File: config.mk
export PLATFORM = asap7
export DESIGN_NAME = lru_age_tracker
export DESIGN_NICKNAME = d
export VERILOG_FILES = /design/src/rtl/lru_age_tracker_pkg.sv /design/src/rtl/lru_age_tracker_update.sv /design/src/rtl/lru_age_tracker.sv
export SDC_FILE = /design/constraint.sdc
export NUM_CORES = 2
export LEC_CHECK = 0
export BUFFER_PORTS_ARGS = -buffer_cell BUFx4_ASAP7_75t_R
export CAP_MARGIN = 20
export CORE_UTILIZATION = 35
export CORNER = TC
export DETAILED_ROUTE_END_ITERATION = 8
export PLACE_DENSITY = 0.56
export SYNTH_ARGS = -nofsm -noshare
export SYNTH_HDL_FRONTEND = slang
export SYNTH_SLANG_ARGS = --single-unit
File: constraint.sdc
# times in ps, capacitances in fF
create_clock -name clk -period 1720 [get_ports clk]
set_input_delay 430 -clock clk [delete_from_list [all_inputs] [get_ports clk]]
set_output_delay 430 -clock clk [all_outputs]
set_load 2 [all_outputs]
File: src/rtl/lru_age_tracker_pkg.sv
// rtl/lru_age_tracker_pkg.sv - shared types and helpers for the LRU age tracker
//
// Purpose: age type, age-update opcode, reset-pattern constant and
//          onehot<->binary victim encoding helpers.
// Ports:   none (package).
// Helpers work at the maximum supported width (16 ways, 4-bit index);
// callers size-cast to their own WAYS / WAY_W.

package lru_age_tracker_pkg;

    localparam int LRU_MAX_WAYS  = 16;
    localparam int LRU_MAX_WAY_W = 4;

    typedef logic [LRU_MAX_WAY_W-1:0] lru_age_t;

    typedef enum logic [1:0] {
        LRU_OP_NONE  = 2'd0,
        LRU_OP_TOUCH = 2'd1,
        LRU_OP_INV   = 2'd2
    } lru_op_t;

    // Age of way w in the reset/flush pattern: way index equals age.
    function automatic lru_age_t reset_age(input int w);
        return lru_age_t'(w);
    endfunction

    function automatic logic [LRU_MAX_WAYS-1:0] bin_to_onehot(input lru_age_t b);
        logic [LRU_MAX_WAYS-1:0] oh;
        oh    = '0;
        oh[b] = 1'b1;
        return oh;
    endfunction

    function automatic lru_age_t onehot_to_bin(input logic [LRU_MAX_WAYS-1:0] oh);
        lru_age_t b;
        b = '0;
        for (int i = 0; i < LRU_MAX_WAYS; i++) begin
            if (oh[i]) begin
                b = b | lru_age_t'(i);
            end
        end
        return b;
    endfunction

endpackage

File: src/rtl/lru_age_tracker_update.sv
// rtl/lru_age_tracker_update.sv - combinational age-vector update for one set
//
// Purpose: applies one touch or invalidate to a set's age vector.
// Ports:
//   ages_in  in  WAYS x WAY_W  current ages of the set
//   op       in  lru_op_t      none / touch / invalidate
//   way      in  WAY_W         target way
//   ages_out out WAYS x WAY_W  updated ages

module lru_age_update
    import lru_age_tracker_pkg::*;
#(
    parameter int WAYS  = 4,
    parameter int WAY_W = $clog2(WAYS)
) (
    input  logic [WAYS-1:0][WAY_W-1:0] ages_in,
    input  lru_op_t                    op,
    input  logic [WAY_W-1:0]           way,
    output logic [WAYS-1:0][WAY_W-1:0] ages_out
);

    localparam logic [WAY_W-1:0] AGE_LRU = WAY_W'(WAYS - 1);

    logic [WAY_W-1:0] target_age;

    always_comb begin
        target_age = ages_in[way];
        ages_out   = ages_in;
        for (int i = 0; i < WAYS; i++) begin
            unique case (op)
                LRU_OP_TOUCH: begin
                    if (WAY_W'(i) == way) begin
                        ages_out[i] = '0;
                    end else if (ages_in[i] < target_age) begin
                        ages_out[i] = ages_in[i] + 1'b1;
                    end
                end
                LRU_OP_INV: begin
                    if (WAY_W'(i) == way) begin
                        ages_out[i] = AGE_LRU;
                    end else if (ages_in[i] > target_age) begin
                        ages_out[i] = ages_in[i] - 1'b1;
                    end
                end
                default: ages_out[i] = ages_in[i];
            endcase
        end
    end

endmodule

File: src/rtl/lru_age_tracker.sv
// rtl/lru_age_tracker.sv - true-LRU age tracker with registered victim query
//
// Purpose: per-set binary ages (0 = MRU, WAYS-1 = LRU), updated by touch and
//          invalidate, answering victim queries one cycle later using the
//          post-update ages of the queried set.
// Optional feature macro: LRU_WAY_LOCK_EN (adds lock_mask; locked ways are
//          never chosen as victim).
// Ports:
//   clk, rst_n                 clock, async active-low reset
//   flush                      reinitialise all sets to the reset pattern
//   touch_valid/set/way        hit or fill update
//   inv_valid/set/way          invalidate update
//   query_valid/set/vmask      victim request with per-way valid bits
//   lock_mask                  (LRU_WAY_LOCK_EN only) per-way victim lock
//   victim_valid/way/onehot    registered victim response

module lru_age_tracker
    import lru_age_tracker_pkg::*;
#(
    parameter int WAYS     = 4,
    parameter int NUM_SETS = 64,
    localparam int WAY_W   = $clog2(WAYS),
    localparam int SET_W   = $clog2(NUM_SETS)
) (
    input  logic             clk,
    input  logic             rst_n,
    input  logic             flush,
    input  logic             touch_valid,
    input  logic [SET_W-1:0] touch_set,
    input  logic [WAY_W-1:0] touch_way,
    input  logic             inv_valid,
    input  logic [SET_W-1:0] inv_set,
    input  logic [WAY_W-1:0] inv_way,
    input  logic             query_valid,
    input  logic [SET_W-1:0] query_set,
    input  logic [WAYS-1:0]  query_vmask,
`ifdef LRU_WAY_LOCK_EN
    input  logic [WAYS-1:0]  lock_mask,
`endif
    output logic             victim_valid,
    output logic [WAY_W-1:0] victim_way,
    output logic [WAYS-1:0]  victim_onehot
);

    typedef logic [WAYS-1:0][WAY_W-1:0] age_vec_t;

    age_vec_t age_q [NUM_SETS];

    age_vec_t reset_vec;
    age_vec_t touch_ages;
    age_vec_t inv_base;
    age_vec_t inv_ages;
    age_vec_t query_ages;
    lru_op_t  touch_op;
    lru_op_t  inv_op;
    logic     same_set;

    logic [WAYS-1:0]  lock;
    logic [WAYS-1:0]  inv_cand;
    logic [WAYS-1:0]  first_inv;
    logic [WAYS-1:0]  sel_onehot;
    logic [WAY_W-1:0] sel_way;
    logic [WAY_W-1:0] best_age;
    logic [WAY_W-1:0] best_way;
    logic             best_found;

`ifdef LRU_WAY_LOCK_EN
    assign lock = lock_mask;
`else
    assign lock = '0;
`endif

    always_comb begin
        reset_vec = '0;
        for (int w = 0; w < WAYS; w++) begin
            reset_vec[w] = WAY_W'(reset_age(w));
        end
    end

    assign touch_op = touch_valid ? LRU_OP_TOUCH : LRU_OP_NONE;
    assign inv_op   = inv_valid   ? LRU_OP_INV   : LRU_OP_NONE;
    assign same_set = touch_valid && (touch_set == inv_set);

    lru_age_update #(.WAYS(WAYS), .WAY_W(WAY_W)) u_touch (
        .ages_in  (age_q[touch_set]),
        .op       (touch_op),
        .way      (touch_way),
        .ages_out (touch_ages)
    );

    // Same-set invalidate acts on the touched result, so touch then invalidate
    // of one way leaves that way LRU.
    assign inv_base = same_set ? touch_ages : age_q[inv_set];

    lru_age_update #(.WAYS(WAYS), .WAY_W(WAY_W)) u_inv (
        .ages_in  (inv_base),
        .op       (inv_op),
        .way      (inv_way),
        .ages_out (inv_ages)
    );

    // inv_ages already contains the touch when both hit the same set, so the
    // invalidate result takes precedence for that set.
    always_ff @(posedge clk or negedge rst_n) begin
        if (!rst_n) begin
            for (int s = 0; s < NUM_SETS; s++) begin
                for (int w = 0; w < WAYS; w++) begin
                    age_q[s][w] <= WAY_W'(reset_age(w));
                end
            end
        end else if (flush) begin
            for (int s = 0; s < NUM_SETS; s++) begin
                for (int w = 0; w < WAYS; w++) begin
                    age_q[s][w] <= WAY_W'(reset_age(w));
                end
            end
        end else begin
            for (int s = 0; s < NUM_SETS; s++) begin
                if (inv_valid && inv_set == SET_W'(s)) begin
                    age_q[s] <= inv_ages;
                end else if (touch_valid && touch_set == SET_W'(s)) begin
                    age_q[s] <= touch_ages;
                end
            end
        end
    end

    // Bypass: the victim is chosen from this cycle's post-update ages.
    always_comb begin
        if (flush) begin
            query_ages = reset_vec;
        end else if (inv_valid && inv_set == query_set) begin
            query_ages = inv_ages;
        end else if (touch_valid && touch_set == query_set) begin
            query_ages = touch_ages;
        end else begin
            query_ages = age_q[query_set];
        end
    end

    // Lowest-index invalid, unlocked way: isolate the lowest set bit.
    assign inv_cand  = ~query_vmask & ~lock;
    assign first_inv = inv_cand & (~inv_cand + 1'b1);

    always_comb begin
        best_found = 1'b0;
        best_age   = '0;
        best_way   = '0;
        for (int i = 0; i < WAYS; i++) begin
            if (!lock[i] && (!best_found || query_ages[i] > best_age)) begin
                best_found = 1'b1;
                best_age   = query_ages[i];
                best_way   = WAY_W'(i);
            end
        end
    end

    always_comb begin
        sel_way    = '0;
        sel_onehot = '0;
        if (|inv_cand) begin
            sel_onehot = first_inv;
            sel_way    = WAY_W'(onehot_to_bin(LRU_MAX_WAYS'(first_inv)));
        end else if (best_found) begin
            sel_way    = best_way;
            sel_onehot = WAYS'(bin_to_onehot(lru_age_t'(best_way)));
        end
    end

    always_ff @(posedge clk or negedge rst_n) begin
        if (!rst_n) begin
            victim_valid  <= 1'b0;
            victim_way    <= '0;
            victim_onehot <= '0;
        end else begin
            victim_valid <= query_valid;
            if (query_valid) begin
                victim_way    <= sel_way;
                victim_onehot <= sel_onehot;
            end
        end
    end

endmodule
======== Word-level counts from Yosys, hierarchy flattened ========
Index checks and enable logic that the tools add are counted.
storage, ports and cells
  input port bits ......................... 32
  bits in writable memories ............... 0
  output and inout port bits .............. 7
  memories ................................ 0
  register bits after elaboration ......... 519
  ROM bits ................................ 0
  bits in latches ......................... 0
  logic and storage cells ................. 848
operators by class
  bitwise operators ....................... 6
  order comparisons ....................... 26
  add/sub/neg operators ................... 17
  multipliers ............................. 0
  divide/modulo/power cells ............... 0
  shifts and indexed selects .............. 0
  multiplexer cells ....................... 200
  equal/unequal tests ..................... 139
  reduce and logical (&&, ||, !) cells .... 201
operators by type and width
  cell                   number
  $mux W8                138
  $mux W512              1
  $eq A6 B6 Y1 const B   64
  $eq A6 B5 Y1 const B   32
  $reduce_bool A3 Y1     64
  $bmux W8 S6            3
  $logic_and A1 B1 Y1    132
  $eq A6 B4 Y1 const B   16
  $mux W2                42
  $eq A6 B3 Y1 const B   8
  $pmux W2 S2            8
  $eq A6 B2 Y1 const B   4
  $gt A2 B2 Y1           11
  $ge A7 B7 Y1 const B   3
  $not A6 Y7             3
  $eq A6 B6 Y1           3
  $add A2 B1 Y2 const B  8
  $lt A2 B2 Y1           8
  $sub A2 B1 Y2 const B  8
  $eq A6 B1 Y1 const B   2
  $logic_not A6 Y1       2
  $bmux W2 S2            2
  $eq A2 B2 Y1 const A   4
  $not A4 Y4             2
  other kinds (15)       21

======== Logic depth before layout (Yosys ltp) ========
  depth after elaboration ................. 30
  depth in mapped cells ................... 22
  gate-level depth less buffers ........... 17

======== Hierarchy ========
Synthesis repeated with hierarchy kept, for this count alone.
second synthesis, totals
  cells, all modules ...................... 6553
  area, all modules ....................... 752.882 um^2
modules (own cells, without submodules)
  module           times used  cells each  area an instance (um^2)  seq. area each (um^2)
  lru_age_tracker  1           6335        728.738                  196.743
  lru_age_update   2           109         12.072                   0.000

======== Worst setup path after synthesis ========
Ideal clock, no wire load.
  path type ............................... in2reg
  from .................................... input port touch_set[3]
  to ...................................... register victim_onehot[1]
  arrival ................................. 1042.2 ps
  stages .................................. 20
  data required time ...................... 1701.2 ps
  path buffers ............................ 3
  path slack .............................. 659.0 ps
  cell sequence ........................... BUFx3 AND2x2 AND2x2 OA211x2 OR4x1 OA21x2 AO33x2 BUFx3 OR3x2 AO221x1 AO221x1 BUFx3 AO22x2 OAI22x1 AO211x2 AO211x2 OA222x2 AND2x4 AND4x1 OA22x2
on the way
  cells in the longest elaborated chain, start to end .. 30
  elaborated cells on any way between the ends .. 102
  classes of those cells .................. add/sub (16); order compare (21); eq/ne (2); mux (59); bitwise (1); reduce/logical (3)
RTL lines
  item                                                                       line                                                        text
  start, declared                                                            lru_age_tracker.sv:29                                       input logic [SET_W-1:0] touch_set,
  $not A6 Y7 (implied by the code)                                           lru_age_tracker.sv:85                                       .ages_in (age_q[touch_set]),
  $bmux W8 S6                                                                lru_age_tracker.sv:85
  $mux W8 (implied by the code) (2 in a row)                                 lru_age_tracker.sv:85
  $bmux W2 S2                                                                lru_age_tracker_update.sv:27                                target_age = ages_in[way];
  $mux W2 (implied by the code)                                              lru_age_tracker_update.sv:27
  $gt A2 B2 Y1 / $lt A2 B2 Y1 (equally long branches)                        lru_age_tracker_update.sv:41, lru_age_tracker_update.sv:34
  $mux W2 (on tied branches)                                                 lru_age_tracker_update.sv:41, lru_age_tracker_update.sv:34
  $mux W2 (on tied branches)                                                 lru_age_tracker_update.sv:39, lru_age_tracker_update.sv:32
  [13 not listed]                                                            -
  $mux W2                                                                    lru_age_tracker.sv:150                                      if (!lock[i] && (!best_found || query_ages[i] > best_age)) begin
  $gt A2 B2 Y1                                                               lru_age_tracker.sv:150
  $mux W2 (*)                                                                lru_age_tracker.sv:150
  $lt A2 B5 Y1 (implied by the code) / $ge A2 B1 Y1 (equally long branches)  lru_age_tracker_pkg.sv:30                                   oh[b] = 1'b1;
  $logic_and A1 B1 Y1 (implied by the code)                                  lru_age_tracker_pkg.sv:30
  $mux W1 (implied by the code)                                              lru_age_tracker_pkg.sv:30
  $demux W1 S2 (*)                                                           lru_age_tracker_pkg.sv:30
  $mux W4 (*)                                                                lru_age_tracker.sv:161                                      if (|inv_cand) begin
  end signal, assigned                                                       lru_age_tracker.sv:179                                      victim_onehot <= sel_onehot;
  end, declared                                                              lru_age_tracker.sv:42                                       output logic [WAYS-1:0] victim_onehot
Every way passes the cells marked *; elsewhere a longest branch is shown, timed or not. The select of a mux whose other input is x is not followed.
A chain may end at the register's enable or synchronous reset.

======== Worst setup path in the final report ========
  from .................................... input port touch_set[0]
  to ...................................... register age_q[192] (netlist bit)
on the way
  cells in the longest elaborated chain, start to end .. 19
  elaborated cells on any way between the ends .. 62
  classes of those cells .................. add/sub (10); order compare (10); eq/ne (2); mux (36); bitwise (1); reduce/logical (3)
RTL lines
  item                                                 line                                                        text
  $not A6 Y7 (implied by the code)                     lru_age_tracker.sv:85
  $bmux W8 S6                                          lru_age_tracker.sv:85
  $mux W8 (implied by the code) (2 in a row)           lru_age_tracker.sv:85
  $bmux W2 S2                                          lru_age_tracker_update.sv:27
  $mux W2 (implied by the code)                        lru_age_tracker_update.sv:27
  $gt A2 B2 Y1 / $lt A2 B2 Y1 (equally long branches)  lru_age_tracker_update.sv:41, lru_age_tracker_update.sv:34
  $mux W2 (on tied branches)                           lru_age_tracker_update.sv:41, lru_age_tracker_update.sv:34
  $mux W2 (on tied branches)                           lru_age_tracker_update.sv:39, lru_age_tracker_update.sv:32
  [2 not listed]                                       -
  $bmux W2 S2                                          lru_age_tracker_update.sv:27
  $mux W2 (implied by the code)                        lru_age_tracker_update.sv:27
  $gt A2 B2 Y1 / $lt A2 B2 Y1 (equally long branches)  lru_age_tracker_update.sv:41, lru_age_tracker_update.sv:34
  $mux W2 (on tied branches)                           lru_age_tracker_update.sv:41, lru_age_tracker_update.sv:34
  $mux W2 (on tied branches)                           lru_age_tracker_update.sv:39, lru_age_tracker_update.sv:32
  $pmux W2 S2                                          lru_age_tracker_update.sv:30                                unique case (op)
  $mux W8                                              lru_age_tracker.sv:119                                      if (inv_valid && inv_set == SET_W'(s)) begin
  $mux W512                                            lru_age_tracker.sv:111                                      end else if (flush) begin
  end signal, assigned by index                        lru_age_tracker.sv:114                                      age_q[s][w] <= WAY_W'(reset_age(w));
  end signal, assigned by index                        lru_age_tracker.sv:120                                      age_q[s] <= inv_ages;
  end signal, assigned by index                        lru_age_tracker.sv:122                                      age_q[s] <= touch_ages;
  end, declared                                        lru_age_tracker.sv:47                                       age_vec_t age_q [NUM_SETS];
Parallel ways exist; a longest one is shown, timed or not. The select of a mux whose other input is x is not followed.

==> impl_metrics.toml <==
[worst_setup_path]
r2r-start = "age_q[337]"
rr_worst_depth = 16
required_ps = 1785
path_max_fanout = 84
critPathMaxStageDelay_ps = 85
critical_path.cell_chain = "BUFx12, BUFx10, BUFx24, BUFx24, OA211x2, OA21x2, OR4x1, AND2x2, AO33x2, OR3x2, AO221x1, AND2x2, OAI21x1, AND5x1, NOR2x1, NAND2x1, BUFx3, OA211x2, AO21x1"
arrival_ps = 1447
cp_slowest_cell = "NOR2x1"
rrSetupSlack_ps = 863
r2r-end = "age_q[192]"
worstSetupPathType = "in2reg"
setup.worst_path.end_class = "flip-flop"
start_kind = "input pin"

[die]
fp.dieH_um = 46.9
die-area_um2 = 2200
die_w_um = 46.9
start_util_pct = 35.1
ios = 39
rows = 166
coreArea_um2 = 2010

[status]
status = "finished, violations left"
violations = "slew limit"

[grt]
overflow = 0
grt_max_degree = 162
grt.total_usage_pct = 15.2
grt_pass1_wl_um = 39100
grt_pass1_vias = 51400

[sta]
max_slew_margin_pct = -18.4
layout_setup_ws_ps = 338
finalCritPeriodShare_pct = 80.3
hold_viol = 0
worstMarginPinSlew_ps = 379
fin_setup_tns_ps = 0
max_freq_mhz = 724
rsz0062_at_grt = "no"
finClkSkew_ps = 10.9
setup_viol = 0
slew_viol_final = 105
finalCriticalPeriod_ps = 1382

[synth]
syn_area_um2 = 707
syn_area_per_cell_um2 = 0.120
synthCells = 5910
synth_cell_type_count = 45
ys_ff_latch = 519
yosys_most_used_dff = "DFFASRHQNx1"
ys_warn_count = 1
seq_area_frac_synth_pct = 27.8
synth-async-reset-ratio_pct = 100

[detailed_routing]
dr.pass1.iters = 5
vias = 65800
drt-initial-drc-count = 2347
finalWirelength_um = 29500
wl_m4_um = 4910
vias_per_cell = 10.2
drc = 0
drt-wirelength-per-cell_um = 4.58
dr_wl_m3_um = 13800
ant_nets = 0
m2_length_um = 9400

[hold_path]
whs_endpoint = "age_q[202]"
min_from = "age_q[202]"
min_path_type = "reg2reg"
hold_depth = 1

[clock_tree]
clock-root-buffer = "BUFx16f"
worstSkewPairLatency_ps = 92
cts_repair_resize_count = 0
cts_inserted_buffers = 35
htreeDepth = 2
clock_path_buffers = 3
cts_tree = "done"
cts_setup_buffers = 0
ctsHoldBuffers = 0
clock-sinks = 519
path_clk_slew_ps = 16

[run]
drv_cap = 0

[placed_design]
portBuffers = 38
globalplace.congestion = 0.660
placed_cell_area_um2 = 711
detailed_place_hpwl_um = 19200
pre_cts_ws_ps = 324

[pwr]
fin_total_pwr_mw = 1.39
powerDensity_nw_per_um2 = 1900
irDropWorstVdd_v = 0.000910
leakagePower_nw = 522

[cells_and_area]
fillers = 10100
multi_input_area_um2 = 448
drive_above_1_share_pct = 28.4
nets = 6036
seq_area_um2 = 197
antennaDiodeCount = 0
area_delta_synth_final_pct = 3.53
finish.instance_area_um2 = 732
[state kept, by name, summed over array words and instances (netlist names)]
name and cells:
victim_onehot 4, age_q 512, victim_way 2, victim_valid 1
[kinds of logic (layout without fill, tap and decap cells)]
kind of cell | after synthesis | count (layout) | synth area share, %
AOI/OAI and AO/OA | 2323 | 2323 | 37.3
and+or+nand+nor | 2055 | 2055 | 25.6
buffers and inverters | 993 | 594 | 8.84
DFF | 519 | 519 | 27.8
xor gates and xnor gates | 18 | 18 | 0.408
adders and majority gates | 1 | 1 | 0.0186
other | 1 | 519 | 0.00619
[final cells by class]
cell class | count | area share, %
Timing Repair Buffer | 131 | 2.22
Inverter | 401 | 2.42
Tie cell | 519 | 3.10
Tap cell | 416 | 1.66
Multi-Input combinational cell | 4397 | 61.2
Clock buffer | 47 | 2.27
Clock inverter | 15 | 0.271
Sequential cell | 519 | 26.9
[metal layers]
metal,global-route usage (%),part of all wire (%)
M2,33.5,32
M3,30.3,47
M4,6.48,17
M5,4.03,4.2
M6,0.0587,0.12
M7,0.250,0.20
[report_power, final]
| part | leakage, nW | internal [mW] | total [mW] | switching, mW |
|---|---|---|---|---|
| clock network | 28.6 | 0.221 | 0.375 | 0.154 |
| registers | 91.9 | 0.360 | 0.426 | 0.0664 |
| logic | 402 | 0.248 | 0.589 | 0.340 |
[synthesized netlist by cell type, types with 4 or more instances]
library cell	number	area, um2
BUFx3	18	1.57
OA22x2	29	4.23
AOI211x1	21	3.67
OA211x2	1081	126
INVx1	401	17.5
AO221x1	38	5.54
OA31x2	8	1.75
XOR2x2	18	2.89
OAI22x1	47	6.85
AO211x2	7	1.63
NOR2x1	251	22.0
BUFx12f	5	1.31
AOI21x1	104	12.1
AO32x1	7	0.816
AOI22x1	138	20.1
OAI21x1	37	4.32
AND4x1	11	1.12
BUFx6f	4	0.583
OA21x2	175	17.9
AO22x1	12	1.57
NAND2x1	1083	94.7
AND3x1	194	17.0
AO31x2	10	2.33
OR3x1	296	25.9
AND2x2	114	9.97
OR2x2	50	4.37
OA33x2	9	1.31
OR4x1	44	4.49
BUFx4f	6	0.700
AO21x1	592	51.8
DFFASRHQNx1	519	197
BUFx2	559	40.8
[worst max path at each step]
stage | depth (start not counted) | slack [ps] | end | startpoint
finish | 19 | 338 | age_q[192] | touch_set[0]
global route | 17 | 361 | age_q[216] | touch_set[1]
CTS | 18 | 423 | age_q[216] | touch_set[1]
detailed placement | 18 | 324 | age_q[216] | touch_set[1]
global placement | 18 | 333 | age_q[216] | touch_set[1]
floorplan | 20 | 659 | victim_onehot[1] | touch_set[3]
[critical path: cells and delay by family]
family | cells | cell delay (ps)
simple gates | 7 | 350
compound gates | 7 | 275
buf+inv | 5 | 240
[per-stage QoR]
step	cells	util [%]	hold slack [ps]
2_1_floorplan	6428	-	55.2
3_3_place_gp	6376	35.3	57.0
3_5_place_dp	6378	35.4	56.9
4_1_cts	6440	36.3	57.1
5_1_grt	6445	36.4	58.3
6_report	6445	36.4	56.6
[layout by cell type (no fill, tap or decap), drive strengths merged, types with 37 or more instances in the layout]
master | synthesis | routed
AO21 | 592 | 592
OAI21 | 37 | 37
OR2 | 50 | 50
AOI21 | 104 | 104
BUF | 592 | 178
AO221 | 38 | 38
INV | 401 | 414
OA21 | 175 | 175
NAND2 | 1083 | 1083
OR4 | 44 | 44
DFFASRHQN | 519 | 519
TIEHI | 1 | 519
AOI22 | 138 | 138
AND2 | 115 | 115
AND3 | 194 | 194
OAI22 | 47 | 47
OA211 | 1081 | 1081
OR3 | 297 | 297
NOR2 | 251 | 251
(Power assumes the default switching activity.)
